--- src/rtl/npc_pkg.sv ---
// Shared types, CSR addresses, cause codes and mstatus helpers for the NPC PC/trap sequencer.
// No logic of its own; the mstatus helpers are pure combinational functions.
// Backpressure: not applicable.
package npc_pkg;

  typedef enum logic [2:0] {
    FETCH,
    EXEC,
    TRAP_EPC,
    TRAP_CAUSE,
    TRAP_STATUS,
    MRET_STATUS,
    HALT
  } state_t;

  localparam logic [11:0] CSR_MSTATUS = 12'h300;
  localparam logic [11:0] CSR_MEPC    = 12'h341;
  localparam logic [11:0] CSR_MCAUSE  = 12'h342;

  localparam int CAUSE_INST_MISALIGNED = 0;
  localparam int CAUSE_ECALL_M         = 11;

  localparam int MSTATUS_MIE    = 3;
  localparam int MSTATUS_MPIE   = 7;
  localparam int MSTATUS_MPP_LO = 11;
  localparam int MSTATUS_MPP_HI = 12;
  // Only the low bits of mstatus are touched; upper bits pass through untouched.
  localparam int MSTATUS_LOW_W  = 13;

  // Trap entry: stash MIE into MPIE, disable interrupts, record M-mode as previous privilege.
  function automatic logic [MSTATUS_LOW_W-1:0] mstatus_trap_entry(input logic [MSTATUS_LOW_W-1:0] s);
    logic [MSTATUS_LOW_W-1:0] r;
    r = s;
    r[MSTATUS_MPIE] = s[MSTATUS_MIE];
    r[MSTATUS_MIE] = 1'b0;
    r[MSTATUS_MPP_HI:MSTATUS_MPP_LO] = 2'b11;
    return r;
  endfunction

  // mret: restore MIE from MPIE, set MPIE, drop previous privilege to U.
  function automatic logic [MSTATUS_LOW_W-1:0] mstatus_mret(input logic [MSTATUS_LOW_W-1:0] s);
    logic [MSTATUS_LOW_W-1:0] r;
    r = s;
    r[MSTATUS_MIE] = s[MSTATUS_MPIE];
    r[MSTATUS_MPIE] = 1'b1;
    r[MSTATUS_MPP_HI:MSTATUS_MPP_LO] = 2'b00;
    return r;
  endfunction

endpackage

--- src/rtl/pc_trap_ctrl_if.sv ---
// Bundles the IFU fetch handshake, EXU result handshake, CSR read values and CSR write port.
// No latency; pure wiring.
// Backpressure: ifu_ready stalls fetch, exu_valid gates execution completion.
interface pc_trap_ctrl_if #(
  parameter int XLEN    = 32,
  parameter int CAUSE_W = 5
);

  logic               ifu_valid;
  logic               ifu_ready;
  logic               exu_ready;
  logic               exu_valid;
  logic [XLEN-1:0]    exu_next_pc;
  logic               exu_is_ecall;
  logic               exu_is_mret;
  logic               exu_is_ebreak;
  logic               exu_exc_valid;
  logic [CAUSE_W-1:0] exu_exc_cause;
  logic [XLEN-1:0]    a0_data;
  logic [XLEN-1:0]    csr_mtvec;
  logic [XLEN-1:0]    csr_mepc;
  logic [XLEN-1:0]    csr_mstatus;
  logic               csr_wen;
  logic [11:0]        csr_waddr;
  logic [XLEN-1:0]    csr_wdata;

  // Controller side.
  modport master (
    output ifu_valid, exu_ready, csr_wen, csr_waddr, csr_wdata,
    input  ifu_ready, exu_valid, exu_next_pc, exu_is_ecall, exu_is_mret, exu_is_ebreak,
    input  exu_exc_valid, exu_exc_cause, a0_data, csr_mtvec, csr_mepc, csr_mstatus
  );

  // IFU / EXU / CSR-file side.
  modport slave (
    input  ifu_valid, exu_ready, csr_wen, csr_waddr, csr_wdata,
    output ifu_ready, exu_valid, exu_next_pc, exu_is_ecall, exu_is_mret, exu_is_ebreak,
    output exu_exc_valid, exu_exc_cause, a0_data, csr_mtvec, csr_mepc, csr_mstatus
  );

endinterface

--- src/rtl/retire_counter.sv ---
// Free-running retired-instruction counter, wraps silently modulo 2^CNT_W.
// Latency: count reflects an inc pulse one cycle later.
// Backpressure: none.
module retire_counter #(
  parameter int CNT_W = 64
) (
  input  logic             clk,
  input  logic             rst,
  input  logic             inc,
  output logic [CNT_W-1:0] count
);

  // Count one per retire pulse.
  always_ff @(posedge clk or posedge rst) begin
    if (rst) begin
      count <= '0;
    end else if (inc) begin
      count <= count + CNT_W'(1);
    end
  end

endmodule

--- src/rtl/pc_trap_ctrl.sv ---
// Architectural PC sequencer with ecall/exception/mret/ebreak handling through one CSR write port.
// Latency: normal insn >= 2 cycles, trap EXEC + 3 CSR cycles, mret EXEC + 1 cycle.
// Backpressure: holds pc/ifu_valid until ifu_ready; waits in EXEC until exu_valid.
module pc_trap_ctrl
  import npc_pkg::*;
#(
  parameter int              XLEN        = 32,
  parameter logic [XLEN-1:0] RESET_PC    = 32'h8000_0000,
  parameter int              CAUSE_W     = 5,
  parameter int              ECALL_CAUSE = CAUSE_ECALL_M,
  parameter int              CNT_W       = 64,
  parameter bit              IALIGN_CHK  = 1'b1
) (
  input  logic              clk,
  input  logic              rst,
  pc_trap_ctrl_if.master    bus,
  output logic [XLEN-1:0]   pc,
  output logic              retire,
  output logic [CNT_W-1:0]  instret,
  output logic              halt,
  output logic [XLEN-1:0]   exit_code
);

  state_t              state;
  logic [XLEN-1:0]     cause_q;
  logic [CAUSE_W-1:0]  exc_cause;
  logic                misaligned;
  logic [XLEN-1:0]     mtvec_base;
  logic [XLEN-1:MSTATUS_LOW_W] ms_hi;
  logic [MSTATUS_LOW_W-1:0]    ms_lo;
  logic                unused_mtvec_lo;

  assign exc_cause       = bus.exu_exc_cause;
  assign misaligned      = IALIGN_CHK && (bus.exu_next_pc[1:0] != 2'b00);
  // Vectored mode is not supported; the mode bits are simply masked off.
  assign mtvec_base      = {bus.csr_mtvec[XLEN-1:2], 2'b00};
  assign unused_mtvec_lo = ^bus.csr_mtvec[1:0];
  assign ms_hi           = bus.csr_mstatus[XLEN-1:MSTATUS_LOW_W];
  assign ms_lo           = bus.csr_mstatus[MSTATUS_LOW_W-1:0];

  // Main sequencer: state, pc, handshake outputs, halt/exit latch and trap cause.
  always_ff @(posedge clk or posedge rst) begin
    if (rst) begin
      state         <= FETCH;
      pc            <= RESET_PC;
      bus.ifu_valid <= 1'b0;
      bus.exu_ready <= 1'b0;
      retire        <= 1'b0;
      halt          <= 1'b0;
      exit_code     <= '0;
      cause_q       <= '0;
    end else begin
      retire <= 1'b0;
      case (state)
        FETCH: begin
          // ifu_valid is low only in the first cycle out of reset.
          if (!bus.ifu_valid) begin
            bus.ifu_valid <= 1'b1;
          end else if (bus.ifu_ready) begin
            bus.ifu_valid <= 1'b0;
            bus.exu_ready <= 1'b1;
            state         <= EXEC;
          end
        end
        EXEC: begin
          if (bus.exu_valid) begin
            bus.exu_ready <= 1'b0;
            if (bus.exu_is_ebreak) begin
              exit_code <= bus.a0_data;
              halt      <= 1'b1;
              state     <= HALT;
            end else if (bus.exu_exc_valid) begin
              cause_q <= XLEN'(exc_cause);
              state   <= TRAP_EPC;
            end else if (bus.exu_is_ecall) begin
              cause_q <= XLEN'(ECALL_CAUSE);
              state   <= TRAP_EPC;
            end else if (bus.exu_is_mret) begin
              state <= MRET_STATUS;
            end else if (misaligned) begin
              cause_q <= XLEN'(CAUSE_INST_MISALIGNED);
              state   <= TRAP_EPC;
            end else begin
              pc            <= bus.exu_next_pc;
              retire        <= 1'b1;
              bus.ifu_valid <= 1'b1;
              state         <= FETCH;
            end
          end
        end
        TRAP_EPC: state <= TRAP_CAUSE;
        TRAP_CAUSE: state <= TRAP_STATUS;
        TRAP_STATUS: begin
          // The trapping instruction does not retire.
          pc            <= mtvec_base;
          bus.ifu_valid <= 1'b1;
          state         <= FETCH;
        end
        MRET_STATUS: begin
          pc            <= bus.csr_mepc;
          retire        <= 1'b1;
          bus.ifu_valid <= 1'b1;
          state         <= FETCH;
        end
        HALT: state <= HALT;
        default: begin
          bus.ifu_valid <= 1'b0;
          bus.exu_ready <= 1'b0;
          state         <= FETCH;
        end
      endcase
    end
  end

  // CSR write port decoded straight from the state so reset kills a write at once.
  always_comb begin
    bus.csr_wen   = 1'b0;
    bus.csr_waddr = '0;
    bus.csr_wdata = '0;
    case (state)
      TRAP_EPC: begin
        bus.csr_wen   = 1'b1;
        bus.csr_waddr = CSR_MEPC;
        bus.csr_wdata = pc;
      end
      TRAP_CAUSE: begin
        bus.csr_wen   = 1'b1;
        bus.csr_waddr = CSR_MCAUSE;
        bus.csr_wdata = cause_q;
      end
      TRAP_STATUS: begin
        bus.csr_wen   = 1'b1;
        bus.csr_waddr = CSR_MSTATUS;
        bus.csr_wdata = {ms_hi, mstatus_trap_entry(ms_lo)};
      end
      MRET_STATUS: begin
        bus.csr_wen   = 1'b1;
        bus.csr_waddr = CSR_MSTATUS;
        bus.csr_wdata = {ms_hi, mstatus_mret(ms_lo)};
      end
      default: ;
    endcase
  end

  retire_counter #(
    .CNT_W(CNT_W)
  ) u_retire_counter (
    .clk  (clk),
    .rst  (rst),
    .inc  (retire),
    .count(instret)
  );

endmodule
--- src/flat_wrapper.sv ---
// flat-port wrapper written by rule: the top's interface ports become plain ports
module pc_trap_ctrl_flat import npc_pkg::*;
#(
  parameter int              XLEN        = 32,
  parameter logic [XLEN-1:0] RESET_PC    = 32'h8000_0000,
  parameter int              CAUSE_W     = 5,
  parameter int              ECALL_CAUSE = CAUSE_ECALL_M,
  parameter int              CNT_W       = 64,
  parameter bit              IALIGN_CHK  = 1'b1
)
  (clk, rst, pc, retire, instret, halt, exit_code, bus_ifu_valid, bus_exu_ready, bus_csr_wen, bus_csr_waddr, bus_csr_wdata, bus_ifu_ready, bus_exu_valid, bus_exu_next_pc, bus_exu_is_ecall, bus_exu_is_mret, bus_exu_is_ebreak, bus_exu_exc_valid, bus_exu_exc_cause, bus_a0_data, bus_csr_mtvec, bus_csr_mepc, bus_csr_mstatus);
  pc_trap_ctrl_if #(.XLEN(XLEN), .CAUSE_W(CAUSE_W)) bus_i ();
  input  logic clk;
  input  logic rst;
  output logic [XLEN-1:0] pc;
  output logic retire;
  output logic [CNT_W-1:0] instret;
  output logic halt;
  output logic [XLEN-1:0] exit_code;
  output wire logic [$bits(bus_i.ifu_valid)-1:0] bus_ifu_valid;
  output wire logic [$bits(bus_i.exu_ready)-1:0] bus_exu_ready;
  output wire logic [$bits(bus_i.csr_wen)-1:0] bus_csr_wen;
  output wire logic [$bits(bus_i.csr_waddr)-1:0] bus_csr_waddr;
  output wire logic [$bits(bus_i.csr_wdata)-1:0] bus_csr_wdata;
  input wire logic [$bits(bus_i.ifu_ready)-1:0] bus_ifu_ready;
  input wire logic [$bits(bus_i.exu_valid)-1:0] bus_exu_valid;
  input wire logic [$bits(bus_i.exu_next_pc)-1:0] bus_exu_next_pc;
  input wire logic [$bits(bus_i.exu_is_ecall)-1:0] bus_exu_is_ecall;
  input wire logic [$bits(bus_i.exu_is_mret)-1:0] bus_exu_is_mret;
  input wire logic [$bits(bus_i.exu_is_ebreak)-1:0] bus_exu_is_ebreak;
  input wire logic [$bits(bus_i.exu_exc_valid)-1:0] bus_exu_exc_valid;
  input wire logic [$bits(bus_i.exu_exc_cause)-1:0] bus_exu_exc_cause;
  input wire logic [$bits(bus_i.a0_data)-1:0] bus_a0_data;
  input wire logic [$bits(bus_i.csr_mtvec)-1:0] bus_csr_mtvec;
  input wire logic [$bits(bus_i.csr_mepc)-1:0] bus_csr_mepc;
  input wire logic [$bits(bus_i.csr_mstatus)-1:0] bus_csr_mstatus;
  assign bus_ifu_valid = bus_i.ifu_valid;
  assign bus_exu_ready = bus_i.exu_ready;
  assign bus_csr_wen = bus_i.csr_wen;
  assign bus_csr_waddr = bus_i.csr_waddr;
  assign bus_csr_wdata = bus_i.csr_wdata;
  assign bus_i.ifu_ready = bus_ifu_ready;
  assign bus_i.exu_valid = bus_exu_valid;
  assign bus_i.exu_next_pc = bus_exu_next_pc;
  assign bus_i.exu_is_ecall = bus_exu_is_ecall;
  assign bus_i.exu_is_mret = bus_exu_is_mret;
  assign bus_i.exu_is_ebreak = bus_exu_is_ebreak;
  assign bus_i.exu_exc_valid = bus_exu_exc_valid;
  assign bus_i.exu_exc_cause = bus_exu_exc_cause;
  assign bus_i.a0_data = bus_a0_data;
  assign bus_i.csr_mtvec = bus_csr_mtvec;
  assign bus_i.csr_mepc = bus_csr_mepc;
  assign bus_i.csr_mstatus = bus_csr_mstatus;
  pc_trap_ctrl #(.XLEN(XLEN), .RESET_PC(RESET_PC), .CAUSE_W(CAUSE_W), .ECALL_CAUSE(ECALL_CAUSE), .CNT_W(CNT_W), .IALIGN_CHK(IALIGN_CHK)) u_core (.clk(clk), .rst(rst), .bus(bus_i), .pc(pc), .retire(retire), .instret(instret), .halt(halt), .exit_code(exit_code));
endmodule
--- config.mk ---
export PLATFORM = asap7
export DESIGN_NAME = pc_trap_ctrl_flat
export DESIGN_NICKNAME = d
export VERILOG_FILES = /design/src/rtl/npc_pkg.sv /design/src/rtl/pc_trap_ctrl_if.sv /design/src/rtl/retire_counter.sv /design/src/rtl/pc_trap_ctrl.sv /design/src/flat_wrapper.sv
export SDC_FILE = /design/constraint.sdc
export NUM_CORES = 1
export LEC_CHECK = 0
export ABC_AREA = 1
export BUFFER_PORTS_ARGS = -buffer_cell BUFx2_ASAP7_75t_R
export CELL_PAD_IN_SITES_DETAIL_PLACEMENT = 0
export CELL_PAD_IN_SITES_GLOBAL_PLACEMENT = 1
export CORE_MARGIN = 1
export CORE_UTILIZATION = 36
export CORNER = BC
export DETAILED_ROUTE_END_ITERATION = 8
export PLACE_DENSITY_LB_ADDON = 0.1
export SKIP_LAST_GASP = 1
export SLEW_MARGIN = 0
export SYNTH_ARGS = -nofsm -noshare
export SYNTH_HDL_FRONTEND = slang
export SYNTH_SLANG_ARGS = --single-unit
--- constraint.sdc ---
# times in ps, capacitances in fF
create_clock -name clk -period 350 [get_ports clk]
set_input_delay 17.5 -clock clk [delete_from_list [all_inputs] [get_ports clk]]
set_output_delay 17.5 -clock clk [all_outputs]
set_load 0.5 [all_outputs]
* Yosys cells after proc, flatten, opt, wreduce, memory -nomap -nowiden
Index checks and enable logic that the tools add are counted.
Operators by class: $add $sub $neg 1, equality and inequality tests 15, mux-type cells 43, bitwise logic cells 3, reduce and logical (&&, ||, !) cells 14
Operators with widths (count):
- 32-bit 2-to-1 mux | 10
- 32-bit case mux with 4 select lines | 1
- 32-bit case mux with 3 select lines | 1
- 64-bit by 1-bit adder with 64-bit output (second input constant) | 1
- 10-bit case mux with 3 select lines | 1
- 3-bit 2-to-1 mux | 7
- 1-bit 2-to-1 mux | 18
- 3-bit case mux with 5 select lines | 1
- 2-bit != test (second input constant) | 7
- 7-bit AND reduction | 2
- 3-bit == test (second input constant) | 3
- 3-bit by 2-bit == test with 1-bit output (second input constant) | 2
- 3-bit AND reduction | 2
- 3-bit nonzero test | 2
- 5-bit AND reduction | 1
- 5-bit OR reduction | 1
- 1-bit case mux with 4 select lines | 1
- 4-bit AND reduction | 1
- 4-bit OR reduction | 1
- 3-bit by 1-bit == test with 1-bit output (second input constant) | 1
- 3-bit zero test | 1
- 3-bit by 2-bit != test with 1-bit output (second input constant) | 1
- 1-bit NOT | 3
- 1-bit case mux with 3 select lines | 1
- 6 further kinds | 6
Storage, ports and cells: register bits 167, input bits 173, output and inout bits 177, logic and storage cells 85

* Depth between registers and ports, before layout
Gate-level depths: netlist (run 1).
depth after elaboration 8, mapped depth 10, mapped depth without buffers 9

* Hierarchy
Synthesis (run 1) repeated with hierarchy kept, for this count alone.
Unflattened totals: cell total of the unflattened synthesis 1185, area total of the unflattened synthesis 147.710 um^2
By module, submodules not included:
- pc_trap_ctrl | times used 1, cells an instance 666, area each 80.409 um^2, sequential area each 28.810 um^2
- retire_counter | times used 1, cells an instance 519, area each 67.301 um^2, sequential area each 24.261 um^2

* Least setup slack after synthesis (run 1)
Ideal clock, no wire load.
path type flip-flop to flip-flop, from register u_core.u_retire_counter.count[12], to register u_core.u_retire_counter.count[50], library setup time 14.7 ps, arrival 188.6 ps, required time 335.3 ps, setup slack 146.7 ps, cell stages (with the launch flop) 8, path buffers 0, clock period less this slack 203.3 ps, path through DFFASRHQNx1 -> NOR2x1 -> NAND2x1 -> NOR2x2 -> NAND2x2 -> NOR3x2 -> AND2x2 -> XOR2x2
Between the ends: word-level cells in the longest chain between the ends 1
Ends and longest elaborated chain:
- start: declaration | RTL line retire_counter.sv:10 | output logic [CNT_W-1:0] count
- start signal: assignment | RTL line retire_counter.sv:18 | count <= count + CNT_W'(1);
- 64-bit by 1-bit adder with 64-bit output | RTL line retire_counter.sv:18
No other way between the ends. A chain may end at the register's enable or synchronous reset.

* Worst setup path in the final report (run 1)
from register u_core.state[2], to output port bus_csr_wdata[12]
Between the ends: word-level cells in the longest chain between the ends 2, elaborated cells between the ends (all ways) 5, those cells by class eq/ne (4); mux (1)
Ends and longest elaborated chain:
- start: declaration | RTL line pc_trap_ctrl.sv:24 | state_t state;
- start signal: assignment | RTL line pc_trap_ctrl.sv:44 | state <= FETCH;
- start signal: assignment | RTL line pc_trap_ctrl.sv:62 | state <= EXEC;
- start signal: assignment | RTL line pc_trap_ctrl.sv:71 | state <= HALT;
- 3-bit == test / 3-bit by 2-bit == test with 1-bit output (equally long branches) | RTL line pc_trap_ctrl.sv:120 | case (state)
- 32-bit case mux with 4 select lines * | RTL line pc_trap_ctrl.sv:120
- end: declaration | RTL line flat_wrapper.sv:24 | output wire logic [$bits(bus_i.csr_wdata)-1:0] bus_csr_wdata;
Mark *: on every way between the ends. The rest lies on a longest branch, timed or not.

==> flow_summary.ini, run 1 <==
[grt]
top_usage_layer = M3
grtUsagem3_pct = 20.79
grt_util_m2_pct = 19.24
global_route.overflow_total = 0
grtUsageTotal_pct = 9.930
first_global_vias = 10980
m4_usage_pct = 4.640
largest_net_degree_at_the_start_of_global_routing = 66
grt_pass1_wl_um = 5441

[routing]
vias_per_cell = 6.070
detailedRoute.firstIterationViolations = 222
number_of_vias_after_detailed_routing = 11040
drcViolationCount = 0
routed_wirelength_um = 3524
wl_per_cell_um = 1.938
drt_pre_antenna_iters = 4
antenna_left = 0

[final_layout]
flow.area_growth_from_synthesis_pct = 43.43
filler_cell_count = 2115
final_net_count = 1840
number_of_inserted_diodes = 0
final_layout_size_suffix_gt1_share_pct = 47.62

[die]
core.rowCount = 69
initial_utilization_pct = 36.49
die_h_um = 20.81
number_of_i_o_pins = 350
die-area_um2 = 433.1
floorplan.die.width_um = 20.81
design.core.area_um2 = 349.1

[clocking]
clock_tree_from_tritoncts = built
clk-insertion-delay-late_ps = 64
clkTransAtPathRegs_ps = 14
postCtsSetupRepairBufs = 0
cts_buffers = 17
h_tree_depth = 4
cts-root-to-sink-buffers = 2
cts_repair_resize_count = 0
clock-sinks = 140
cts.root.buffer_cell = BUFx4_ASAP7_75t_R

[synthesis]
syn_avg_cell_area_um2 = 0.1332
netlist_instances = 956
postSynthRegisterBits = 140
synth_cell_types = 34
synthFlopType = DFFASRHQNx1_ASAP7_75t_R
synth_warnings = 1
synth_async_sr_flop_share_pct = 100.0
syn_area_um2 = 127.4
synth.yosys.seq_area_share_pct = 41.66

[worst_setup_path]
crit_required_ps = 333
reg2reg_from = u_core.state[1]$_DFFE_PP0P_
cp_arrival_ps = 293
kind_of_cell_adding_the_most_delay_to_the_critical_path = buffers and inverters
worst_path_largest_cell_delay_ps = 70
r2r_cells = 7
timing.critical_path.slowest_stage_cell = DFFASRHQNx1_ASAP7_75t_R
worst_setup_path_start_kind = flop
worst-path-buf-inv = 3
worst-setup-path-type = flop to output port
crit_chain = INVx1 -> AND3x1 -> BUFx3 -> AO21x1 -> BUFx2
crit_end = bus_csr_wdata[12]
worstSetupStartpoint = u_core.state[2]$_DFFE_PP0P_
number_of_stages_on_the_worst_setup_path = 5
crit_path_end_kind = output port
timing.critical_path.fanout_max = 17
destination_of_the_worst_register_to_register_timing_path = u_core.pc[2]$_DFFE_PP0P_
reg2reg_setup_slack_ps = 55

[sta]
worst_slew_pin_slew_ps = 111.6
max_clock_freq_ghz = 3.221
post-route-min-period_ps = 310.5
setup_repair_after_global_routing_missed_its_margin = false
finalHoldWorstSlack_ps = 3.401
report.final.slew_viol_count = 0
max_slew_margin_vs_limit_pct = 65.13
fin_worst_skew_ps = 4.339
hold_viol = 0
setup_violations = 0
tns_ps = 0
finalCritPeriodShare_pct = 88.71

[outcome]
status = finished clean

[power_and_ir_drop]
powerDensity_nw_per_um2 = 16160
internal_power_mw = 1.946
power_switching_share_pct = 34.09
pwr-share-clk_pct = 22.0
p_switching_mw = 1.007
power_frac_seq_pct = 28.6
design_power_total_mw = 2.953
vdd_ir_drop_max_uv = 4999
total_leakage_power_nw = 91.64
pwr-share-comb_pct = 49.4

[placed_design]
globalplace.congestion = 0.5704
placement.io_buffers = 338
dpl.hpwl_um = 2724

[worst_hold_path]
hold_class = primary input to flop

[job]
max-cap-violations = 0
## placed cells by master (no fill, tap or decap), drive strengths merged
cell       Yosys  final
AND4           5      5
AOI21         15     15
INV          172    179
OR4            4      4
NAND2        100    100
OR5            1      1
NAND3         10     10
AND3          62     62
NOR3           8      8
OA21          40     40
XOR2          46     46
OAI21          3      3
NOR2         128    128
AO21          54     54
TIELO          1      7
AO22           2      2
DFFASRHQN    140    140
AO221         31     31
AO32          30     30
OR2            2      2
TIEHI          1    140
BUF           51    623
AND2          50     50
## repair_timing
item	4_1_cts	5_1_grt
setup endpoints to repair	0	0
endpoints found under the hold margin	119	0
hold buffers	249	0
## metal layers
metal,wire length (um),up-vias,part of all wire [%]
M5,219,0,6.2
M7,0,-,0
M1,-,4325,-
M3,1736,642,49
M4,343,227,9.7
M2,1225,5842,35
M6,0,0,0
## cells in the mapped netlist (all sizes together), types with 10 or more instances
| master | n | area, um2 |
|---|---|---|
| INV | 172 | 7.655 |
| DFFASRHQN | 140 | 53.07 |
| NOR2 | 128 | 11.72 |
| NAND2 | 100 | 9.273 |
| AND3 | 62 | 5.540 |
| AO21 | 54 | 4.739 |
| BUF | 51 | 4.432 |
| AND2 | 50 | 4.374 |
| XOR2 | 46 | 7.377 |
| OA21 | 40 | 4.082 |
| AO221 | 31 | 4.520 |
| AO32 | 30 | 3.499 |
| AOI21 | 15 | 1.750 |
| NAND3 | 10 | 1.866 |
## area by class of cell
type | instances | area [um2] | area share (%)
clock buffers | 25 | 4.884 | 2.673
clock inverters | 7 | 0.5978 | 0.3272
inverters | 172 | 7.684 | 4.206
multi-input cells | 591 | 62.14 | 34.01
flip-flops and latches | 140 | 53.07 | 29.05
well taps | 138 | 4.024 | 2.203
tie cells | 147 | 6.430 | 3.519
repair buffers | 598 | 43.87 | 24.01
## cell families (layout without fill, tap and decap cells)
family	after synthesis	count (layout)	synth area share, %
flip-flops	140	140	41.66
XOR/XNOR	46	46	5.791
AND/OR/NAND/NOR	370	370	27.89
AO/OA/AOI/OAI	175	175	15.10
buffers and inverters	223	802	9.488
other	2	147	0.06867
## power groups by stage
stage,clock (mW),sequential (mW),combinational [mW]
floorplan,0,0.826,0.918
global placement,0,0.855,1.23
detailed placement,0,0.855,1.23
CTS,0.659,0.846,1.46
global route,0.678,0.856,1.53
finish,0.649,0.846,1.46
## worst register-to-register path, stage delays in order, from the launching register on
cell                     delay (ps)
DFFASRHQNx1_ASAP7_75t_R          63
INVx2_ASAP7_75t_R                40
BUFx3_ASAP7_75t_R                34
NOR2x1_ASAP7_75t_R               24
NAND2x2_ASAP7_75t_R              35
BUFx6f_ASAP7_75t_R               32
OA21x2_ASAP7_75t_R               40
BUFx2_ASAP7_75t_R                13
## stage by stage
stage,instances,setup WS (ps),util (%),area [um2]
2_1_floorplan,1101,146.7,-,133.7
3_3_place_gp,1537,81.78,45.57,159.1
3_5_place_dp,1537,82.01,45.57,159.1
4_1_cts,1818,34.11,52.34,182.7
5_1_grt,1818,23.97,52.34,182.7
6_report,1818,39.52,52.34,182.7
## registers in the layout, indices dropped and copies added, names as in the netlist
name                           count
u_core.u_retire_counter.count     64
u_core.exit_code                  32
u_core.pc                         32
u_core.cause_q                     5
u_core.state                       3
u_core.bus.exu_ready               1
u_core.bus.ifu_valid               1
u_core.halt                        1
u_core.retire                      1
## worst min-delay path by stage
| stage | startpoint | to | slack, ps | depth (start not counted) |
|---|---|---|---|---|
| floorplan | bus_csr_mepc[0] | u_core.pc[0]$_DFFE_PP0P_ | 21 | 1 |
| global placement | bus_csr_mepc[0] | u_core.pc[0]$_DFFE_PP0P_ | 33 | 2 |
| detailed placement | bus_csr_mepc[0] | u_core.pc[0]$_DFFE_PP0P_ | 34 | 2 |
| CTS | bus_csr_mepc[1] | u_core.pc[1]$_DFFE_PP0P_ | 0.1 | 5 |
| global route | bus_csr_mepc[1] | u_core.pc[1]$_DFFE_PP0P_ | 0.05 | 5 |
| finish | bus_csr_mepc[1] | u_core.pc[1]$_DFFE_PP0P_ | 3 | 5 |
No activity file was read; power rests on OpenSTA's default activity.
==> run 2, diff against run 1 <==
- clock period: 350 -> 257 ps (I/O delays scaled with it)
==> run 2 against run 1 <==
Net effect:
- sequential power grew 34%
- clock skew is essentially flat
- clock-buffer cell count shrank 2
- worst setup slack lost 27 ps
- wire length grew 0.45%
- final cell count grew 1.4%
- sequential share of layout area shrank 0.32 points
- critical path depth is the same
- total power grew 37%
- worst hold slack gained 0.091 ps
- sequential cell count is the same
- critical endpoint unchanged
- highest routed layer unchanged
==> flow_summary.ini, run 2 (synthesis gave the netlist of run 1 again) <==
[outcome]
status = finished clean

[sta]
worst_slew_pin_slew_ps = 102.4
hold_viol = 0
fin_worst_skew_ps = 4.296
max_clock_freq_ghz = 4.086
tns_ps = 0
max_slew_margin_vs_limit_pct = 68.00
finalCritPeriodShare_pct = 95.23
finalHoldWorstSlack_ps = 3.492
post-route-min-period_ps = 244.7
setup_violations = 0
setup_repair_after_global_routing_missed_its_margin = false
finalWorstSetupSlack_ps = 12.27
report.final.slew_viol_count = 0

[grt]
grt_pass1_wl_um = 5417
grtUsageTotal_pct = 9.938
largest_net_degree_at_the_start_of_global_routing = 34
global_route.overflow_total = 0
first_global_vias = 10980

[clocking]
clkTransAtPathRegs_ps = 13
clock_tree_from_tritoncts = built
cts.root.buffer_cell = BUFx4_ASAP7_75t_R
clock-sinks = 140
clk-insertion-delay-late_ps = 64
cts-root-to-sink-buffers = 2
h_tree_depth = 4
cts_buffers = 17

[worst_hold_path]
hold_class = primary input to flop

[final_layout]
number_of_inserted_diodes = 0
largest_registers = u_core.u_retire_counter.count x64, u_core.exit_code x32, u_core.pc x32
final_cell_area_um2 = 184.7
layout.cells.most_common = BUFx2_ASAP7_75t_R
final_layout_size_suffix_gt1_share_pct = 48.42
fin_util_pct = 52.92
final_net_count = 1866
flow.area_growth_from_synthesis_pct = 45.03
regMostFlops = u_core.u_retire_counter.count
max_reg_flops = 64
final_cell_mix = BUFx2_ASAP7_75t_R, INVx1_ASAP7_75t_R, DFFASRHQNx1_ASAP7_75t_R, TIEHIx1_ASAP7_75t_R, NOR2x1_ASAP7_75t_R

[placed_design]
dpl.hpwl_um = 2719
place_ws_ps = 25.45
placedInstanceArea_um2 = 159.9
placement.io_buffers = 338
globalplace.congestion = 0.5700

[routing]
number_of_vias_after_detailed_routing = 11130
detailedRoute.firstIterationViolations = 284
vias_per_cell = 6.038
antenna_left = 0
drcViolationCount = 0
m3_wirelength_um = 1778
drt_pre_antenna_iters = 4
wl_per_cell_um = 1.920
m2Wirelength_um = 1208
routed_wirelength_um = 3540
m4_length_um = 349
top_layer_used = M5

[power_and_ir_drop]
p_switching_mw = 1.385
power_frac_seq_pct = 28.0
internal_power_mw = 2.659
total_leakage_power_nw = 93.24
pwr-share-clk_pct = 20.7
vdd_ir_drop_max_uv = 6639
pwr-share-comb_pct = 51.3
power_switching_share_pct = 34.25
powerDensity_nw_per_um2 = 21890

[die]
initial_utilization_pct = 36.49
number_of_i_o_pins = 350
die_h_um = 20.81
core.rowCount = 69
die-area_um2 = 433.1
floorplan.die.width_um = 20.81
design.core.area_um2 = 349.1

[job]
max-cap-violations = 0

[worst_setup_path]
worst_path_largest_cell_delay_ps = 51
worst-path-buf-inv = 3
crit_required_ps = 244
worst-setup-path-type = flop to output port
worst_setup_path_start_kind = flop
crit_path_end_kind = output port
cp_arrival_ps = 232
crit_chain = INVx1 -> AND3x1 -> BUFx3 -> AO21x1 -> BUFx2
kind_of_cell_adding_the_most_delay_to_the_critical_path = buffers and inverters
timing.critical_path.slowest_stage_cell = DFFASRHQNx1_ASAP7_75t_R
timing.critical_path.fanout_max = 32
## run 2: changes by cell type in the layout (fill, tap and decap cells not counted), sizes merged
cell  before  now
INV      179  181
BUF      623  647
## run 2: final timing paths
path / from / to / slack, ps / cells after the start
setup / recovery: u_core.state[2]$_DFFE_PP0P_ / bus_csr_wdata[12] / 12 / 5
hold / removal: bus_csr_mepc[6] / u_core.pc[6]$_DFFE_PP0P_ / 3 / 5
setup reg to reg: u_core.state[1]$_DFFE_PP0P_ / u_core.pc[2]$_DFFE_PP0P_ / 24 / 8
hold reg to reg: u_core.bus.exu_ready$_DFFE_PP0P_ / u_core.bus.exu_ready$_DFFE_PP0P_ / 39 / 1
max in group asynchronous: rst / u_core.u_retire_counter.count[8]$_DFFE_PP0P_ / 186 / 6
min in group asynchronous: rst / u_core.cause_q[3]$_DFFE_PP0P_ / 6 / 5
## run 2: metrics by stage
step | cells | power (mW)
2_1_floorplan | 1101 | 2.375
3_3_place_gp | 1544 | 2.867
3_5_place_dp | 1544 | 2.867
4_1_cts | 1840 | 4.046
5_1_grt | 1844 | 4.197
6_report | 1844 | 4.045
## run 2: power groups by stage
stage               Sequential (mW)  Clock [mW]  Combinational, mW
finish                         1.13       0.838               2.08
global route                   1.14       0.876               2.18
CTS                            1.13       0.852               2.06
detailed placement             1.15           0               1.71
global placement               1.15           0               1.71
floorplan                      1.12           0               1.25
## run 2: tightest hold or removal path, stage by stage
cell                 delay (ps)
BUFx2_ASAP7_75t_R            10
AO221x1_ASAP7_75t_R          17
BUFx2_ASAP7_75t_R            12
OA21x2_ASAP7_75t_R           15
BUFx2_ASAP7_75t_R            12
## run 2: area by class of cell
type / instances / area [um2]
repair buffers: 624 / 46.23
well taps: 138 / 4.024
clock inverters: 9 / 0.6998
multi-input cells: 591 / 62.14
inverters: 172 / 7.713
fillers: 2096 / 164.3
tie cells: 147 / 6.430
clock buffers: 23 / 4.432
flip-flops and latches: 140 / 53.07
## run 2: per-layer routing
metal / GRT usage, % / vias to the layer above
M4: 4.200 / 219
M2: 19.57 / 5914
M1: - / 4377
M6: 0 / 0
M5: 3.843 / 0
M7: 0 / -
M3: 20.92 / 624
## run 2: repair_timing
action,CTS,global route
setup buffers,3,4
hold endpoints to repair,120,0
gates resized for setup,3,2
hold buffers,261,0
setup endpoints to repair,35,5
==> run 3, diff against run 2 <==
- CORE_UTILIZATION: 36 -> 40
- clock period: 257 -> 280 ps (I/O delays scaled with it)
==> run 3 against run 2 <==
Net effect:
- sequential share of layout area rose by 0.082 points
- non-clock buffer count fell by 2
- first-iteration DRC count fell by 13%
- worst setup slack got worse by 3.6 ps
- combinational power fell by 9%
- register-to-register slack improved by 8 ps
- sequential power fell by 8%
- core utilization rose by 6.2 points
- die area fell by 9.1%
- final cell count fell by 0.54%
- clock power fell by 13%
- clock-buffer cell count fell by 5
- critical endpoint is now bus_csr_wdata[2]
==> flow_summary.ini, run 3 (synthesis gave the netlist of run 1 again) <==
[outcome]
status = finished clean

[placed_design]
place_ws_ps = 52.61
dpl.cell_count = 1536
globalplace.congestion = 0.5750
placement.io_buffers = 338
dpl.hpwl_um = 2702

[routing]
detailedRoute.firstIterationViolations = 247
drcViolationCount = 0
m3_wirelength_um = 1723
m4_length_um = 383
antenna_left = 0
vias_per_cell = 6.104
number_of_vias_after_detailed_routing = 11190
routed_wirelength_um = 3525
wl_per_cell_um = 1.922
m2Wirelength_um = 1198
drt_pre_antenna_iters = 5

[clocking]
cts.root.buffer_cell = BUFx4_ASAP7_75t_R
cts_buffers = 17
cts_repair_resize_count = 0
h_tree_depth = 4
cts-root-to-sink-buffers = 2
clkTransAtPathRegs_ps = 14
clock_tree_from_tritoncts = built
clock-sinks = 140
clk-insertion-delay-late_ps = 65

[die]
initial_utilization_pct = 40.86
floorplan.die.width_um = 19.85
die-area_um2 = 393.8
design.core.area_um2 = 311.8
core.rowCount = 65
die_h_um = 19.85
number_of_i_o_pins = 350

[final_layout]
regMostFlops = u_core.u_retire_counter.count
largest_registers = u_core.u_retire_counter.count x64, u_core.exit_code x32, u_core.pc x32
number_of_inserted_diodes = 0
filler_cell_count = 1915
flow.area_growth_from_synthesis_pct = 44.62
fin_util_pct = 59.08
final_cell_count_no_fill = 1834
final_layout_size_suffix_gt1_share_pct = 48.36
final_cell_mix = BUFx2_ASAP7_75t_R, INVx1_ASAP7_75t_R, DFFASRHQNx1_ASAP7_75t_R, TIEHIx1_ASAP7_75t_R, NOR2x1_ASAP7_75t_R
final_net_count = 1864
max_reg_flops = 64
layout.cells.most_common = BUFx2_ASAP7_75t_R

[power_and_ir_drop]
powerDensity_nw_per_um2 = 19940
vdd_ir_drop_max_uv = 5583
total_leakage_power_nw = 92.56
design_power_total_mw = 3.674

[sta]
finalCritPeriodShare_pct = 96.91
worst_slew_pin_slew_ps = 138.6
hold_viol = 0
setup_repair_after_global_routing_missed_its_margin = false
post-route-min-period_ps = 271.3
fin_worst_skew_ps = 4.503
max_clock_freq_ghz = 3.685
max_slew_margin_vs_limit_pct = 56.67
setup_violations = 0
report.final.slew_viol_count = 0
finalWorstSetupSlack_ps = 8.659
tns_ps = 0

[worst_setup_path]
r2r_cells = 8
number_of_stages_on_the_worst_setup_path = 6
cp_arrival_ps = 257
kind_of_cell_adding_the_most_delay_to_the_critical_path = buffers and inverters
reg2reg_setup_slack_ps = 32
worst-setup-path-type = flop to output port
worst_setup_path_start_kind = flop
timing.critical_path.fanout_max = 32
worstSetupStartpoint = u_core.state[1]$_DFFE_PP0P_
crit_required_ps = 266
timing.critical_path.slowest_stage_cell = DFFASRHQNx1_ASAP7_75t_R
destination_of_the_worst_register_to_register_timing_path = u_core.pc[6]$_DFFE_PP0P_
crit_path_end_kind = output port
worst_path_largest_cell_delay_ps = 56
crit_end = bus_csr_wdata[2]
reg2reg_from = u_core.state[1]$_DFFE_PP0P_
crit_chain = INVx2 -> NOR2x2 -> BUFx3 -> AO32x1 -> AO21x1 -> BUFx2
worst-path-buf-inv = 3

[grt]
global_route.overflow_total = 0
largest_net_degree_at_the_start_of_global_routing = 45
grt_pass1_wl_um = 5457
first_global_vias = 11000
grtUsageTotal_pct = 11.03

[worst_hold_path]
holdPathStages = 5
hold_class = primary input to flop

[job]
max-cap-violations = 0
run 3: cell types whose count changed in the layout (fill, tap and decap cells not counted):
cell,delta
BUFx12_ASAP7_75t_R,-2
BUFx2_ASAP7_75t_R,+2
BUFx4f_ASAP7_75t_R,-3
BUFx6f_ASAP7_75t_R,-1
BUFx8_ASAP7_75t_R,-3
CKINVDCx5p33_ASAP7_75t_R,+2
INVx2_ASAP7_75t_R,+1
INVx3_ASAP7_75t_R,-5
INVx5_ASAP7_75t_R,+7
run 3: per-layer routing:
metal,global-route usage [%],share of wire (%),up-vias
M1,-,-,4373
M2,21.96,34,5950
M3,22.54,49,657
M4,5.233,11,212
M5,4.343,6.2,2
M6,0,0,0
M7,0,0,-
run 3: worst min path at each step:
stage                                   from  slack, ps                                to
after CTS                    bus_a0_data[21]        0.8  u_core.exit_code[21]$_DFFE_PP0P_
after detailed placement     bus_csr_mepc[0]         30          u_core.pc[0]$_DFFE_PP0P_
after floorplan              bus_csr_mepc[0]         17          u_core.pc[0]$_DFFE_PP0P_
after global placement       bus_csr_mepc[0]         29          u_core.pc[0]$_DFFE_PP0P_
after global routing        bus_csr_mepc[17]        0.4         u_core.pc[17]$_DFFE_PP0P_
final                     bus_exu_next_pc[1]          4           u_core.retire$_DFF_PP0_
run 3: per-stage QoR:
stage          cell area, um2  hold WS [ps]
6_report                184.2         3.725
5_1_grt                 184.2        0.4299
4_1_cts                 184.0        0.7547
3_5_place_dp            159.6         29.64
3_3_place_gp            159.6         29.49
2_1_floorplan           133.7         17.41
run 3: cell type report:
class	count	area [um2]	area share (%)
timing repair buffer	622	45.88	24.91
inverter	172	7.684	4.171
sequential	140	53.07	28.81
clock inverter	14	1.779	0.9656
clock buffer	18	3.441	1.868
multi-input combinational	591	62.14	33.73
tap	130	3.791	2.058
tie	147	6.430	3.490
run 3: repair_timing:
item / 4_1_cts / 5_1_grt
hold endpoints to repair: 116 / 0
hold buffers: 263 / 0
endpoints found under the setup margin: 0 / 16
setup buffers: 0 / 3
run 3: tightest hold or removal path, delay by kind of cell:
| family | cells | cell delay (ps) |
|---|---|---|
| AOI/OAI and AO/OA | 1 | 20 |
| buffers and inverters | 2 | 24 |
| and+or+nand+nor | 2 | 21 |
run 3: power breakdown:
group / internal (mW) / switching (mW)
Combinational: 1.07 / 0.830
Sequential: 0.914 / 0.130
Clock: 0.378 / 0.355
Total: 2.36 / 1.31
